$ cat config.mk
export PLATFORM = asap7
export DESIGN_NAME = count_timer
export DESIGN_NICKNAME = d
export VERILOG_FILES = /design/src/rtl/count_timer_pkg.sv /design/src/rtl/count_timer_cnt_slice.sv /design/src/rtl/count_timer.sv
export SDC_FILE = /design/constraint.sdc
export NUM_CORES = 1
export LEC_CHECK = 0
export ABC_AREA = 1
export BUFFER_PORTS_ARGS = -buffer_cell BUFx2_ASAP7_75t_R
export CAP_MARGIN = 20
export CORE_MARGIN = 1
export CORE_UTILIZATION = 55
export CORNER = BC
export CTS_CLUSTER_SIZE = 30
export DETAILED_ROUTE_END_ITERATION = 10
export GPL_TIMING_DRIVEN = 0
export PLACE_DENSITY = 0.79
export SLEW_MARGIN = 20
export SYNTH_ARGS = -nofsm -noshare
export SYNTH_HDL_FRONTEND = slang
export SYNTH_SLANG_ARGS = --single-unit
$ cat constraint.sdc
# times in ps, capacitances in fF
create_clock -name clk -period 246 [get_ports clk]
set_input_delay 24.6 -clock clk [delete_from_list [all_inputs] [get_ports clk]]
set_output_delay 24.6 -clock clk [all_outputs]
set_load 0.5 [all_outputs]
$ cat src/rtl/count_timer_pkg.sv
// Shared definitions for the count_timer slice: FSM encodings, direction codes
// and the per-bit carry rule used by the chained counter slices.
package count_timer_pkg;

  typedef enum logic [1:0] {
    ST_IDLE = 2'd0,
    ST_RUN  = 2'd1,
    ST_DONE = 2'd2
  } state_t;

  localparam logic DIR_UP = 1'b1;
  localparam logic DIR_DN = 1'b0;

  // A bit passes the toggle on when it is 1 counting up or 0 counting down.
  function automatic logic slice_carry(input logic t_in, input logic q_bit, input logic inc);
    return t_in & (q_bit ~^ inc);
  endfunction

endpackage

$ cat src/rtl/count_timer_cnt_slice.sv
// One bit of the chained up/down counter: toggles on t_in, load wins over toggle,
// and forwards the toggle to the next more significant bit.
module cnt_slice
  import count_timer_pkg::*;
(
  input  logic clk,
  input  logic rst,
  input  logic t_in,
  input  logic inc,
  input  logic ld,
  input  logic ld_d,
  output logic t_out,
  output logic q
);

  logic q_r;

  // Bit storage: load has priority over toggling.
  always_ff @(posedge clk or posedge rst) begin
    if (rst) begin
      q_r <= 1'b0;
    end else if (ld) begin
      q_r <= ld_d;
    end else if (t_in) begin
      q_r <= ~q_r;
    end else begin
      q_r <= q_r;
    end
  end

  assign q     = q_r;
  assign t_out = slice_carry(t_in, q_r, inc);

endmodule

$ cat src/rtl/count_timer.sv
// Loadable up/down interval timer with one-cycle terminal-count pulse and
// optional auto-reload, built on a ripple chain of cnt_slice bits.
module count_timer
  import count_timer_pkg::*;
#(
  parameter int WIDTH       = 3,
  parameter int AUTO_RELOAD = 0
) (
  input  logic             clk,
  input  logic             rst,
  input  logic             load,
  input  logic [WIDTH-1:0] load_val,
  input  logic             start,
  input  logic             stop,
  input  logic             dir,
  output logic [WIDTH-1:0] q,
  output logic             busy,
  output logic             tc
);

  state_t           state_r;
  state_t           state_nxt_s;
  logic [WIDTH-1:0] rld_r;
  logic [WIDTH-1:0] rld_nxt_s;
  logic             busy_r;
  logic             tc_r;
  logic             tc_nxt_s;
  logic             ld_s;
  logic [WIDTH-1:0] ld_val_s;
  logic [WIDTH-1:0] q_s;
  logic             cnt_en_s;
  logic             at_term_s;
  logic [WIDTH:0]   t_chain_s;

  // A counting edge: running, not aborted and not overridden by a load.
  assign cnt_en_s     = (state_r == ST_RUN) & ~stop & ~load;
  assign t_chain_s[0] = cnt_en_s;

  // The carry out of the top bit is set exactly when every bit already sits at
  // the terminal value for the current direction, so it doubles as the
  // terminal compare. At terminal the FSM asserts ld, which masks the toggle.
  assign at_term_s = t_chain_s[WIDTH];

  for (genvar i = 0; i < WIDTH; i++) begin : g_slice
    cnt_slice u_slice (
      .clk   (clk),
      .rst   (rst),
      .t_in  (t_chain_s[i]),
      .inc   (dir),
      .ld    (ld_s),
      .ld_d  (ld_val_s[i]),
      .t_out (t_chain_s[i+1]),
      .q     (q_s[i])
    );
  end

  // Next-state, load control and terminal pulse decode; stop > load > start > count.
  always_comb begin
    state_nxt_s = state_r;
    rld_nxt_s   = rld_r;
    tc_nxt_s    = 1'b0;
    ld_s        = 1'b0;
    ld_val_s    = load_val;
    case (state_r)
      ST_IDLE: begin
        if (stop) begin
          state_nxt_s = ST_IDLE;
        end else if (load) begin
          ld_s      = 1'b1;
          rld_nxt_s = load_val;
        end else if (start) begin
          state_nxt_s = ST_RUN;
        end else begin
          state_nxt_s = ST_IDLE;
        end
      end
      ST_RUN: begin
        if (stop) begin
          state_nxt_s = ST_IDLE;
        end else if (load) begin
          ld_s      = 1'b1;
          rld_nxt_s = load_val;
        end else if (at_term_s) begin
          tc_nxt_s = 1'b1;
          ld_s     = 1'b1;
          if (AUTO_RELOAD != 0) begin
            ld_val_s = rld_r;
          end else begin
            ld_val_s    = q_s;
            state_nxt_s = ST_DONE;
          end
        end else begin
          state_nxt_s = ST_RUN;
        end
      end
      ST_DONE: begin
        if (stop) begin
          state_nxt_s = ST_IDLE;
        end else if (load) begin
          ld_s        = 1'b1;
          rld_nxt_s   = load_val;
          state_nxt_s = ST_IDLE;
        end else if (start) begin
          ld_s        = 1'b1;
          ld_val_s    = rld_r;
          state_nxt_s = ST_RUN;
        end else begin
          state_nxt_s = ST_DONE;
        end
      end
      default: begin
        state_nxt_s = ST_IDLE;
      end
    endcase
  end

  // Control registers; busy is registered from the next state so it equals state==RUN.
  always_ff @(posedge clk or posedge rst) begin
    if (rst) begin
      state_r <= ST_IDLE;
      rld_r   <= {WIDTH{1'b0}};
      busy_r  <= 1'b0;
      tc_r    <= 1'b0;
    end else begin
      state_r <= state_nxt_s;
      rld_r   <= rld_nxt_s;
      busy_r  <= (state_nxt_s == ST_RUN);
      tc_r    <= tc_nxt_s;
    end
  end

  assign q    = q_s;
  assign busy = busy_r;
  assign tc   = tc_r;

endmodule

======== Word level (Yosys, flattened, before mapping) ========
Index checks and enable logic that the tools add are counted.
storage, ports and cells
  register bits after elaboration ......... 10
  latch bits .............................. 0
  memory bits (writable) .................. 0
  bits in read-only memories .............. 0
  output and inout bits ................... 5
  word-level logic and storage cells ...... 68
  memories ................................ 0
operators by class
  add/subtract/negate cells ............... 0
  multipliers ............................. 0
  div/mod/pow operators ................... 0
  magnitude comparators ................... 0
  eq/ne operators ......................... 4
  shift operators ......................... 0
  mux-type cells .......................... 35
  bitwise gates (word level) .............. 13
  reduce and logical (&&, ||, !) cells .... 9
operators by type and width
  kind                                            number
  2-to-1 mux 1 bit                                18
  2-to-1 mux 3 bit                                6
  2-to-1 mux 2 bit                                8
  case mux 2 bit (3 select lines)                 1
  case mux 3 bit (2 select lines)                 1
  AND reduction 2 bit                             3
  nonzero test 2 bit                              3
  AND 1 bit                                       5
  inequality test 5 bit (second input constant)   1
  inverter 1 bit                                  5
  == test 2 x 1 -> 1 bit (second input constant)  2
  case mux 1 bit (3 select lines)                 1
  AND reduction 3 bit                             1
  OR reduction 3 bit                              1
  bitwise XNOR 1 bit                              3
  == test 2 bit (second input constant)           1
  logical NOT 2 bit                               1

======== Depth between registers and ports, before layout ========
Gate-level depths: netlist of run 1.
  depth in word-level cells ............... 12
  gate-level depth with buffers ........... 9
  depth with buffers taken out ............ 9

======== Hierarchy ========
A second synthesis of run 1 with hierarchy kept.
second synthesis, totals
  cell total of the unflattened synthesis .. 106
  area, all modules ....................... 12.714 µm²
modules (own cells, without submodules)
  module       instances  cells each  area each (µm²)
  count_timer  1          76          8.952
  cnt_slice    3          10          1.254

======== Worst setup path before layout of run 1 ========
No wires, ideal clock.
  path kind ............................... flip-flop to flip-flop
  from .................................... reg, netlist name busy
  to ...................................... reg g_slice[0].u_slice.q_r
  arrival ................................. 168.4 ps
  data required time ...................... 230.9 ps
  setup slack ............................. 62.5 ps
  cell stages (with the launch flop) ...... 10
  buffers on the path ..................... 0
  period minus slack after synthesis ...... 183.5 ps
  path through ............................ DFFASRHQNx1 > INVx5 > NAND2x2 > NOR2x2 > OAI21x1 > OAI21x1 > AOI21x1 > NOR2x2 > OAI21x1 > OAI21x1
RTL lines
  what                    line                         text
  end signal: assignment  count_timer_cnt_slice.sv:23  q_r <= ld_d;
  end signal: assignment  count_timer_cnt_slice.sv:25  q_r <= ~q_r;
  end signal: assignment  count_timer_cnt_slice.sv:27  q_r <= q_r;
  end: declaration        count_timer_cnt_slice.sv:16  logic q_r;

======== Final worst setup path of run 1 ========
  from .................................... reg state_r[1]
  to ...................................... reg g_slice[2].u_slice.q_r
between the ends
  cells in the longest elaborated chain, start to end .. 12
ends and longest elaborated chain
  what                                                                          line                                  text
  start: declaration                                                            count_timer.sv:21                     state_t state_r;
  start signal: assignment                                                      count_timer.sv:125                    state_r <= state_nxt_s;
  == test 2 x 1 -> 1 bit                                                        count_timer.sv:36, count_timer.sv:64
  AND 1 bit (2 in series)                                                       count_timer.sv:36                     assign cnt_en_s = (state_r == ST_RUN) & ~stop & ~load;
  AND 1 bit (3 in series)                                                       count_timer_pkg.sv:16                 return t_in & (q_bit ~^ inc);
  2-to-1 mux 1 bit                                                              count_timer.sv:83                     end else if (at_term_s) begin
  2-to-1 mux 1 bit                                                              count_timer.sv:80                     end else if (load) begin
  2-to-1 mux 1 bit                                                              count_timer.sv:78                     if (stop) begin
  case mux 1 bit (3 select lines)                                               count_timer.sv:64                     case (state_r)
  inequality test 5 bit (no source line) or nonzero test 2 bit (tied branches)  --
  AND reduction 2 bit (no source line)                                          --
  end signal: assignment                                                        count_timer_cnt_slice.sv:23
  end signal: assignment                                                        count_timer_cnt_slice.sv:25
  end signal: assignment                                                        count_timer_cnt_slice.sv:27
  end: declaration                                                              count_timer_cnt_slice.sv:16
Several ways; a longest one is shown, not always the timed one.
A chain may end at the register's enable or synchronous reset.

==> qor.yml, run 1 <==
clock_network:
  clk_pin_slew_ps: 13
  cts_buffer_depth: 2
  cts-resized-gates: 0
  worstSkewPairLatency_ps: 28
  cts_setup_buffers: 0
  cts_tree: "built"
  cts_root_buffer: "BUFx2"
  cts_made_buffers: 3
  hold_buffers: 0
  htree_levels: 1
  cts.sinks: 9
drt:
  wire_per_inst_um: 1.208
  dr.pass1.iters: 2
  drt_iter0_drc: 4
  vias_per_cell: 5.532
  vias: 852
  drc: 0
  wirelength_um: 186
  ant_nets: 0
layout:
  final_util_pct: 68.19
  nNetsFinal: 130
  multi_input_area_um2: 7.275
  drive_gt1_share_pct: 37.50
  regArea_um2: 3.412
  antennaDiodeCount: 0
  fillCellCount: 124
  stdcell_count: 154
  syn_to_final_growth_pct: 20.85
  fin_area_um2: 14.54
grt:
  grt_pass1_wl_um: 314
  grt_overflow: 0
  grt_start_max_net_pins: 10
  first_global_vias: 774
  track_usage_pct: 5.708
floorplanning:
  die_h_um: 6.676
  coreArea_um2: 21.32
  ios: 14
  dieArea_um2: 44.57
  die_x_um: 6.676
  start_util_pct: 56.43
  row_count: 17
critical_path:
  startpoint_type: "register"
  required_ps: 261
  crit_fanout: 6
  cp-end-kind: "register"
  startpoint: "state_r[1]$_DFF_PP0_"
  rr_startpoint: "state_r[1]$_DFF_PP0_"
  crit_slowest_cell: "DFFASRHQNx1"
  cp_common_cell: "AOI21x1"
  path_cells: "INVx2 -> NOR2x1 -> NAND2x1 -> AOI21x1 -> AOI21x1 -> OAI21x1 -> AOI21x1 -> NOR2x1 -> OAI21x1"
  worstSetupPathType: "register to register"
  cp.arrival_ps: 213
  max_stage_delay_ps: 57
  rrSetupSlack_ps: 48
  rr_worst_depth: 9
timing:
  finalSetupViolations: 0
  rsz0062_at_grt: "false"
  setup_tns_ps: 0
  finClkSkew_ps: 1.744
  fin_crit_sh_pct: 80.52
  min_period_ps: 198.1
  hold_violations: 0
  slew_viol_final: 0
  max_slew.worst_pin.slew_ps: 54.93
  slew_headroom_pct: 82.84
  timing.fmax_ghz: 5.049
synthesis:
  netlist_instances: 96
  synthTopCellsByCount: "12 x NAND2x1, 12 x OAI21x1, 9 x AOI21x1, 9 x DFFASRHQNx1, 8 x NOR2x1"
  synth_area_leaders: "DFFASRHQNx1 28%, OAI21x1 12%, AOI21x1 8.7%, NAND2x1 8.7%, OA21x2 5.9%"
  synth-seq-area-share_pct: 28.36
  avgSynthCellArea_um2: 0.1253
  synth_top_area_share_pct: 28.36
  ys_warn_count: 1
  yosysUniqueCellTypes: 24
  syn_area_um2: 12.03
  synth_largest_area_cell: "DFFASRHQNx1"
  synth-seq-cells: 9
  synth_ff_type: "DFFASRHQNx1"
  ys_async_sr_fraction_pct: 100.0
power:
  cellLeakagePower_nw: 7.095
  ir_drop_mv: 5.695
  pwr_density_cell_nw_per_um2: 15600
placed_design:
  portBuffers: 12
  dpl_cell_area_um2: 14.24
  place.gp.congestion: 0.4952
  dp_hpwl_um: 158.9
  placed_cells: 150
worst_hold_path:
  hold_class: "input port to async pin"
run_status:
  status: "finished, final reports clean"
job:
  cap_viol_max_count: 0
[cells by family (layout without fill, tap and decap cells)]
group | Yosys count | in the layout | share of synthesized area (%)
other | 1 | 9 | 0.3636
buffers and inverters | 20 | 36 | 10.79
and+or+nand+nor | 33 | 33 | 29.45
DFF | 9 | 9 | 28.36
AOI/OAI and AO/OA | 32 | 32 | 29.70
xor gates and xnor gates | 1 | 1 | 1.333
[cells in the final DEF (no fill, tap or decap), types with 2 or more instances in the layout]
cell type / n
AO21x1: 2
OAI21x1: 12
OA21x2: 7
INVx2: 5
NOR3x1: 4
NAND2x1: 12
INVx1: 7
NOR2x1: 8
BUFx2: 20
TIEHIx1: 9
AOI21x1: 9
NOR2x2: 4
AND2x2: 2
DFFASRHQNx1: 9
[layout make-up]
cell class	count	share of cell area (%)
Buffer	5	3.009
Timing Repair Buffer	12	6.018
Inverter	15	5.918
Tap cell	34	6.820
Sequential cell	9	23.47
Multi-Input combinational cell	66	50.05
Clock buffer	4	2.006
Tie cell	9	2.708
[path summary, 6_finish.rpt]
check	endpoint
max in group asynchronous	busy$_DFF_PP0_
max reg2reg	g_slice[2].u_slice.q$_DFFE_PP0P_
min reg2reg	rld_r[2]$_DFFE_PP0P_
min in group clk	rld_r[0]$_DFFE_PP0P_
max	g_slice[2].u_slice.q$_DFFE_PP0P_
min	tc$_DFF_PP0_
[layer usage]
layer / global-route usage, % / up-vias / wire [um]
M5: 1.891 / 0 / 7
M1: - / 346 / -
M3: 12.94 / 27 / 99
M4: 2.527 / 10 / 11
M2: 10.31 / 469 / 68
M6: 0 / 0 / 0
M7: 0 / - / 0
[power breakdown]
group          switching (mW)  internal, mW  leakage, nW
clock                  0.0187        0.0215        0.174
combinational          0.0689        0.0479         5.90
sequential             0.0109        0.0589         1.02
total                  0.0986         0.128         7.10
[registers in the layout (all words and copies together), names as in the netlist]
| register | cells |
|---|---|
| busy | 1 |
| g_slice.u_slice.q | 3 |
| rld_r | 3 |
| state_r | 1 |
| tc | 1 |
[stage by stage]
| stage | setup WS, ps | power [mW] | hold WS [ps] |
|---|---|---|---|
| 2_1_floorplan | 62.51 | 0.1667 | 21.74 |
| 3_3_place_gp | 52.94 | 0.1848 | 35.73 |
| 3_5_place_dp | 50.78 | 0.1873 | 35.97 |
| 4_1_cts | 47.51 | 0.2280 | 6.101 |
| 5_1_grt | 42.21 | 0.2349 | 5.482 |
| 6_report | 47.93 | 0.2268 | 6.086 |
[critical path, delay by kind of cell (launching register included)]
| kind | cells | cell delay, ps |
|---|---|---|
| AOI/OAI and AO/OA | 5 | 73 |
| buffers and inverters | 1 | 14 |
| DFF | 1 | 57 |
| and+or+nand+nor | 3 | 39 |
Note: power is estimated with default switching activity, not from simulation.
==> run 2: changes to the inputs <==
clock period = 200 ps   (was 246 ps; I/O delays follow)
==> qor.yml, run 2 (synthesis results as in run 1) <==
layout:
  drive_gt1_share_pct: 39.02  # +1.5 points
  nNetsFinal: 133  # +2.3%
  layout_common_cells: "20 x BUFx2, 12 x NAND2x1, 12 x OAI21x1"
  antennaDiodeCount: 0  # unchanged
  layout_commonest_cell: "BUFx2"
  syn_to_final_growth_pct: 23.04
clock_network:
  cts.sinks: 9  # unchanged
  worstSkewPairLatency_ps: 28  # about the same
  cts_buffer_depth: 2  # unchanged
  cts_made_buffers: 3  # unchanged
  cts_tree: "built"
  cts_root_buffer: "BUFx2"
  clk_pin_slew_ps: 13  # about the same
  htree_levels: 1  # unchanged
placed_design:
  place.gp.congestion: 0.4952  # unchanged
  dp_hpwl_um: 158.9  # unchanged
  portBuffers: 12  # unchanged
  place_ws_ps: 4.776  # -46.00 ps
drt:
  vias: 871  # +2.2%
  drc: 0  # unchanged
  ant_nets: 0  # unchanged
  wirelength_um: 192  # +3.2%
  vias_per_cell: 5.548  # +0.28%
  wire_per_inst_um: 1.223  # +1.3%
  drt_iter0_drc: 5  # +1
  dr.pass1.iters: 2  # unchanged
timing:
  slew_viol_final: 0  # unchanged
  min_period_ps: 192.7  # -5.325 ps
  setup_slack_ps: 7.258  # -40.67 ps
  hold_violations: 0  # unchanged
  timing.fmax_ghz: 5.188  # +2.8%
  slew_headroom_pct: 82.87  # about the same
  finClkSkew_ps: 1.821  # +0.07728 ps
  fin_crit_sh_pct: 96.37  # +16 points
  max_slew.worst_pin.slew_ps: 54.80  # -0.1253 ps
  rsz0062_at_grt: "false"
  finalSetupViolations: 0  # unchanged
  setup_tns_ps: 0  # unchanged
floorplanning:
  ios: 14  # unchanged
  dieArea_um2: 44.57  # unchanged
  start_util_pct: 56.43  # unchanged
  row_count: 17  # unchanged
  die_h_um: 6.676  # unchanged
  die_x_um: 6.676  # unchanged
  coreArea_um2: 21.32  # unchanged
critical_path:
  cp.arrival_ps: 208  # -5 ps
  required_ps: 215  # -46 ps
  startpoint_type: "register"
  cp_common_cell: "OAI21x1"
  crit_fanout: 5  # -1
  crit_slowest_cell: "DFFASRHQNx1"
  worstSetupPathType: "register to register"
  path_cells: "INVx5 -> NAND2x2 -> NOR2x2 -> OAI21x1 -> OAI21x1 -> AOI21x1 -> NOR2x2 -> OAI21x1 -> OAI21x1"
  max_stage_delay_ps: 56  # about the same
  cp-end-kind: "register"
  rr_worst_depth: 9  # unchanged
worst_hold_path:
  hold_class: "input port to async pin"
grt:
  track_usage_pct: 5.708  # unchanged
  first_global_vias: 774  # unchanged
  grt_start_max_net_pins: 10  # unchanged
  grt_pass1_wl_um: 314  # unchanged
  grt_overflow: 0  # unchanged
power:
  ir_drop_mv: 7.016  # +23%
  cellLeakagePower_nw: 7.416  # +4.5%
  pwr_density_cell_nw_per_um2: 18970  # +22%
job:
  cap_viol_max_count: 0  # unchanged
run_status:
  status: "finished, final reports clean"
run 2: final timing paths:
| path | start | end | slack [ps] |
|---|---|---|---|
| setup / recovery | busy$_DFF_PP0_ | g_slice[0].u_slice.q$_DFFE_PP0P_ | 7 |
| hold / removal | rst | g_slice[0].u_slice.q$_DFFE_PP0P_ | 1 |
| max in group asynchronous | rst | busy$_DFF_PP0_ | 187 |
| min in group clk | load_val[0] | rld_r[0]$_DFFE_PP0P_ | 8 |
| hold reg to reg | rld_r[2]$_DFFE_PP0P_ | rld_r[2]$_DFFE_PP0P_ | 48 |
| setup reg to reg | busy$_DFF_PP0_ | g_slice[0].u_slice.q$_DFFE_PP0P_ | 7 |
run 2: where the power goes:
group / leakage (nW) / switching (mW) / internal, mW
clock: 0.174 / 0.0230 / 0.0264
sequential: 1.02 / 0.0133 / 0.0724
combinational: 6.22 / 0.0854 / 0.0601
total: 7.42 / 0.122 / 0.159
run 2: cell type report:
cell class,instances,area (um2)
tie cells,9,0.3937
well taps,34,0.9914
fillers,121,6.517
clock buffers,4,0.2916
flip-flops and latches,9,3.412
inverters,15,0.8602
plain buffers,5,0.4374
multi-input cells,66,7.275
repair buffers,15,1.137
run 2: critical path, delay by kind of cell (launching register included):
family                 cells  cell delay (ps)
AOI/OAI and AO/OA          5               71
DFF                        1               56
and+or+nand+nor            3               36
buffers and inverters      1               13
run 2: stage by stage:
stage | utilization [%] | total power [mW] | instances | hold slack (ps) | instance area, um2
after floorplan | - | 0.2050 | 104 | 17.14 | 12.38
after global placement | 66.83 | 0.2274 | 150 | 31.13 | 14.24
after detailed placement | 66.83 | 0.2304 | 150 | 31.37 | 14.24
after CTS | 68.19 | 0.2804 | 154 | 1.501 | 14.54
after global routing | 69.43 | 0.2909 | 157 | 0.8818 | 14.80
final | 69.43 | 0.2807 | 157 | 1.446 | 14.80
run 2: routing by layer:
| metal | vias up | global-route usage (%) | wire (um) |
|---|---|---|---|
| M6 | 0 | 0 | 0 |
| M4 | 10 | 2.527 | 14 |
| M1 | 352 | - | - |
| M5 | 0 | 1.891 | 7 |
| M2 | 473 | 10.31 | 67 |
| M7 | - | 0 | 0 |
| M3 | 36 | 12.94 | 103 |
run 2: what timing repair did:
item	4_1_cts	5_1_grt
hold buffers	0	0
setup buffers	0	3
gates resized for setup	0	0
setup endpoints to repair	0	3
==> run 3: changes to the inputs <==
--- a/config.mk
+++ b/config.mk
@@ -7,3 +7,2 @@
 export LEC_CHECK = 0
-export ABC_AREA = 1
 export BUFFER_PORTS_ARGS = -buffer_cell BUFx2_ASAP7_75t_R
@@ -11,3 +10,3 @@
 export CORE_MARGIN = 1
-export CORE_UTILIZATION = 55
+export CORE_UTILIZATION = 54
 export CORNER = BC
==> constraint.sdc (replaced) <==
# times in ps, capacitances in fF
create_clock -name clk -period 200 [get_ports clk]
set_input_delay 10 -clock clk [delete_from_list [all_inputs] [get_ports clk]]
set_output_delay 10 -clock clk [all_outputs]
set_load 0.5 [all_outputs]
==> qor.yml, run 3 <==
run_status:
  status: "finished, final reports clean"
synthesis:
  yosysMostFrequentCell: "DFFASRHQNx1"
  synth_area_leaders: "DFFASRHQNx1 36%, OA21x2 7.5%, NAND2x1 7.3%, AO21x1 5.5%, OR3x1 5.5%"
  synth-seq-area-share_pct: 35.78  # +7.4 points
  synth_largest_area_cell: "DFFASRHQNx1"
  synthTopCellsByCount: "9 x DFFASRHQNx1, 8 x INVx1, 8 x NAND2x1"
  synth_top_area_share_pct: 35.78  # +7.4 points
  yosysUniqueCellTypes: 25  # +4.2%
  synth-seq-cells: 9  # unchanged
  avgSynthCellArea_um2: 0.1238  # -1.2%
  syn_area_um2: 9.535  # -21%
  ys_async_sr_fraction_pct: 100.0  # unchanged
  synth_ff_type: "DFFASRHQNx1"
  ys_warn_count: 1  # unchanged
  netlist_instances: 77  # -20%
floorplanning:
  die_h_um: 6.202  # -7.1%
  row_count: 15  # -2
  dieArea_um2: 38.46  # -14%
  start_util_pct: 56.62  # +0.19 points
  coreArea_um2: 16.84  # -21%
  ios: 14  # unchanged
  die_x_um: 6.202  # -7.1%
power:
  cellLeakagePower_nw: 7.583  # +2.2%
  fin_total_pwr_uw: 200.3  # -29%
  p_int_uw: 134.4  # -15%
  comb_power_share_pct: 38.5  # -13 points
  sw_frac_of_total_pct: 32.88  # -10 points
  ir_drop_mv: 3.853  # -45%
  switching_power_uw: 65.86  # -46%
  p_clk_share_pct: 24.3  # +6.7 points
  pwr_density_cell_nw_per_um2: 15440  # -19%
  pwr-share-seq_pct: 37.2  # +6.7 points
critical_path:
  rrSetupSlack_ps: 3  # -4 ps
  required_ps: 215  # about the same
  cp.arrival_ps: 212  # +4 ps
  max_stage_delay_ps: 56  # about the same
  crit_fanout: 6  # +1
  worstSetupPathType: "register to register"
  crit_slowest_cell: "DFFASRHQNx1"
  path_cells: "INVx4 -> AND3x1 -> BUFx6f -> OA21x2 -> BUFx6f -> OA21x2 -> OR3x1 -> AND4x2"
  cp-end-kind: "register"
  critPathBufInv: 3  # +2
  startpoint_type: "register"
  critical_path.top_delay_family: "simple AND/OR/NAND/NOR gates"
timing:
  finalSetupViolations: 0  # unchanged
  slew_headroom_pct: 83.02  # +0.15 points
  hold_violations: 0  # unchanged
  timing.fmax_ghz: 5.082  # -2.0%
  min_period_ps: 196.8  # +4.016 ps
  whs_ps: 2.963  # +1.518 ps
  finClkSkew_ps: 1.583  # -0.2384 ps
  max_slew.worst_pin.slew_ps: 54.32  # -0.4776 ps
  fin_crit_sh_pct: 98.38  # +2.0 points
  slew_viol_final: 0  # unchanged
drt:
  wire_per_inst_um: 1.155  # -5.6%
  ant_nets: 0  # unchanged
  drt_iter0_drc: 8  # +3
  wirelength_um: 164  # -15%
  drc: 0  # unchanged
  vias_per_cell: 5.394  # -2.8%
  vias: 766  # -12%
  dr.pass1.iters: 2  # unchanged
layout:
  drive_gt1_share_pct: 45.54  # +6.5 points
  antennaDiodeCount: 0  # unchanged
  syn_to_final_growth_pct: 36.09
  stdcell_count: 142  # -9.6%
  fin_area_um2: 12.98  # -12%
  layout_commonest_cell: "BUFx2"
  nNetsFinal: 122  # -8.3%
  layout_common_cells: "24 x BUFx2, 9 x DFFASRHQNx1, 9 x TIEHIx1"
placed_design:
  placed_cells: 128  # -15%
  place.gp.congestion: 0.4874  # -1.6%
  portBuffers: 13  # +1
  dpl_cell_area_um2: 11.71  # -18%
  dp_hpwl_um: 128  # -19%
grt:
  grt_start_max_net_pins: 11  # +1
  grt_pass1_wl_um: 279  # -11%
  grt_overflow: 0  # unchanged
  first_global_vias: 702  # -9.3%
  track_usage_pct: 6.172  # +0.46 points
clock_network:
  clk_pin_slew_ps: 12  # about the same
  cts.sinks: 9  # unchanged
  worstSkewPairLatency_ps: 28  # about the same
  cts_root_buffer: "BUFx2"
  cts_made_buffers: 3  # unchanged
  htree_levels: 1  # unchanged
  cts_buffer_depth: 2  # unchanged
  cts_tree: "built"
worst_hold_path:
  hold_class: "input port to async pin"
job:
  cap_viol_max_count: 0  # unchanged
run 3: metal layers:
| layer | vias to the layer above | share of wire (%) | routed length (um) | track usage (%) |
|---|---|---|---|---|
| M7 | - | 0 | 0 | 0 |
| M6 | 0 | 0 | 0 | 0 |
| M5 | 0 | 4.3 | 7 | 2.041 |
| M4 | 11 | 8.5 | 14 | 3.981 |
| M3 | 41 | 52 | 85 | 13.02 |
| M2 | 400 | 34 | 56 | 11.19 |
| M1 | 314 | - | - | - |
run 3: cell type report:
cell class / count / area, um2
repair buffers: 24 / 1.968
plain buffers: 5 / 0.5103
fillers: 104 / 3.864
flip-flops and latches: 9 / 3.412
multi-input cells: 50 / 4.957
clock buffers: 4 / 0.2916
inverters: 11 / 0.5686
well taps: 30 / 0.8748
tie cells: 9 / 0.3937
run 3: power by group through the flow:
stage	sequential (mW)	clock, mW	combinational [mW]
after global placement	0.0760	0	0.0675
after floorplan	0.0750	0	0.0537
after detailed placement	0.0763	0	0.0683
after global routing	0.0750	0.0524	0.0806
final	0.0744	0.0488	0.0771
after CTS	0.0751	0.0495	0.0713
run 3: kinds of logic after synthesis:
group | count (synthesis) | synth area share, %
compound gates | 17 | 18.20
buf+inv | 17 | 11.93
xor+xnor | 1 | 1.682
other cells | 1 | 0.4587
simple gates | 32 | 31.96
flops | 9 | 35.78
run 3: repair_timing:
item	in CTS	in global routing
setup buffers	2	5
pin swaps	0	2
setup endpoints to repair	2	2
hold buffers	4	0
hold endpoints to repair	12	0
gates resized for setup	1	3
run 3: tightest hold or removal path, cell delays in order:
cell and delay [ps]:
BUFx2 10, BUFx2 12, INVx1 22
run 3: stage by stage:
stage | util, % | TNS (ps) | worst slack, ps
after detailed placement | 69.52 | -9.594 | -5.893
after global placement | 69.52 | -8.602 | -5.285
after CTS | 73.68 | 0 | 0.6021
after global routing | 77.06 | -0.03221 | -0.03221
after floorplan | - | 0 | 2.454
final | 77.06 | 0 | 3.242
run 3: worst paths after layout:
path,start,end,cells past startpoint
min,rst,rld_r[2]$_DFFE_PP0P_,3
min in group clk,start,state_r[1]$_DFF_PP0_,3
max in group asynchronous,rst,rld_r[0]$_DFFE_PP0P_,3
min reg2reg,rld_r[0]$_DFFE_PP0P_,rld_r[0]$_DFFE_PP0P_,2
max,busy$_DFF_PP0_,g_slice[0].u_slice.q$_DFFE_PP0P_,8
max reg2reg,busy$_DFF_PP0_,g_slice[0].u_slice.q$_DFFE_PP0P_,8
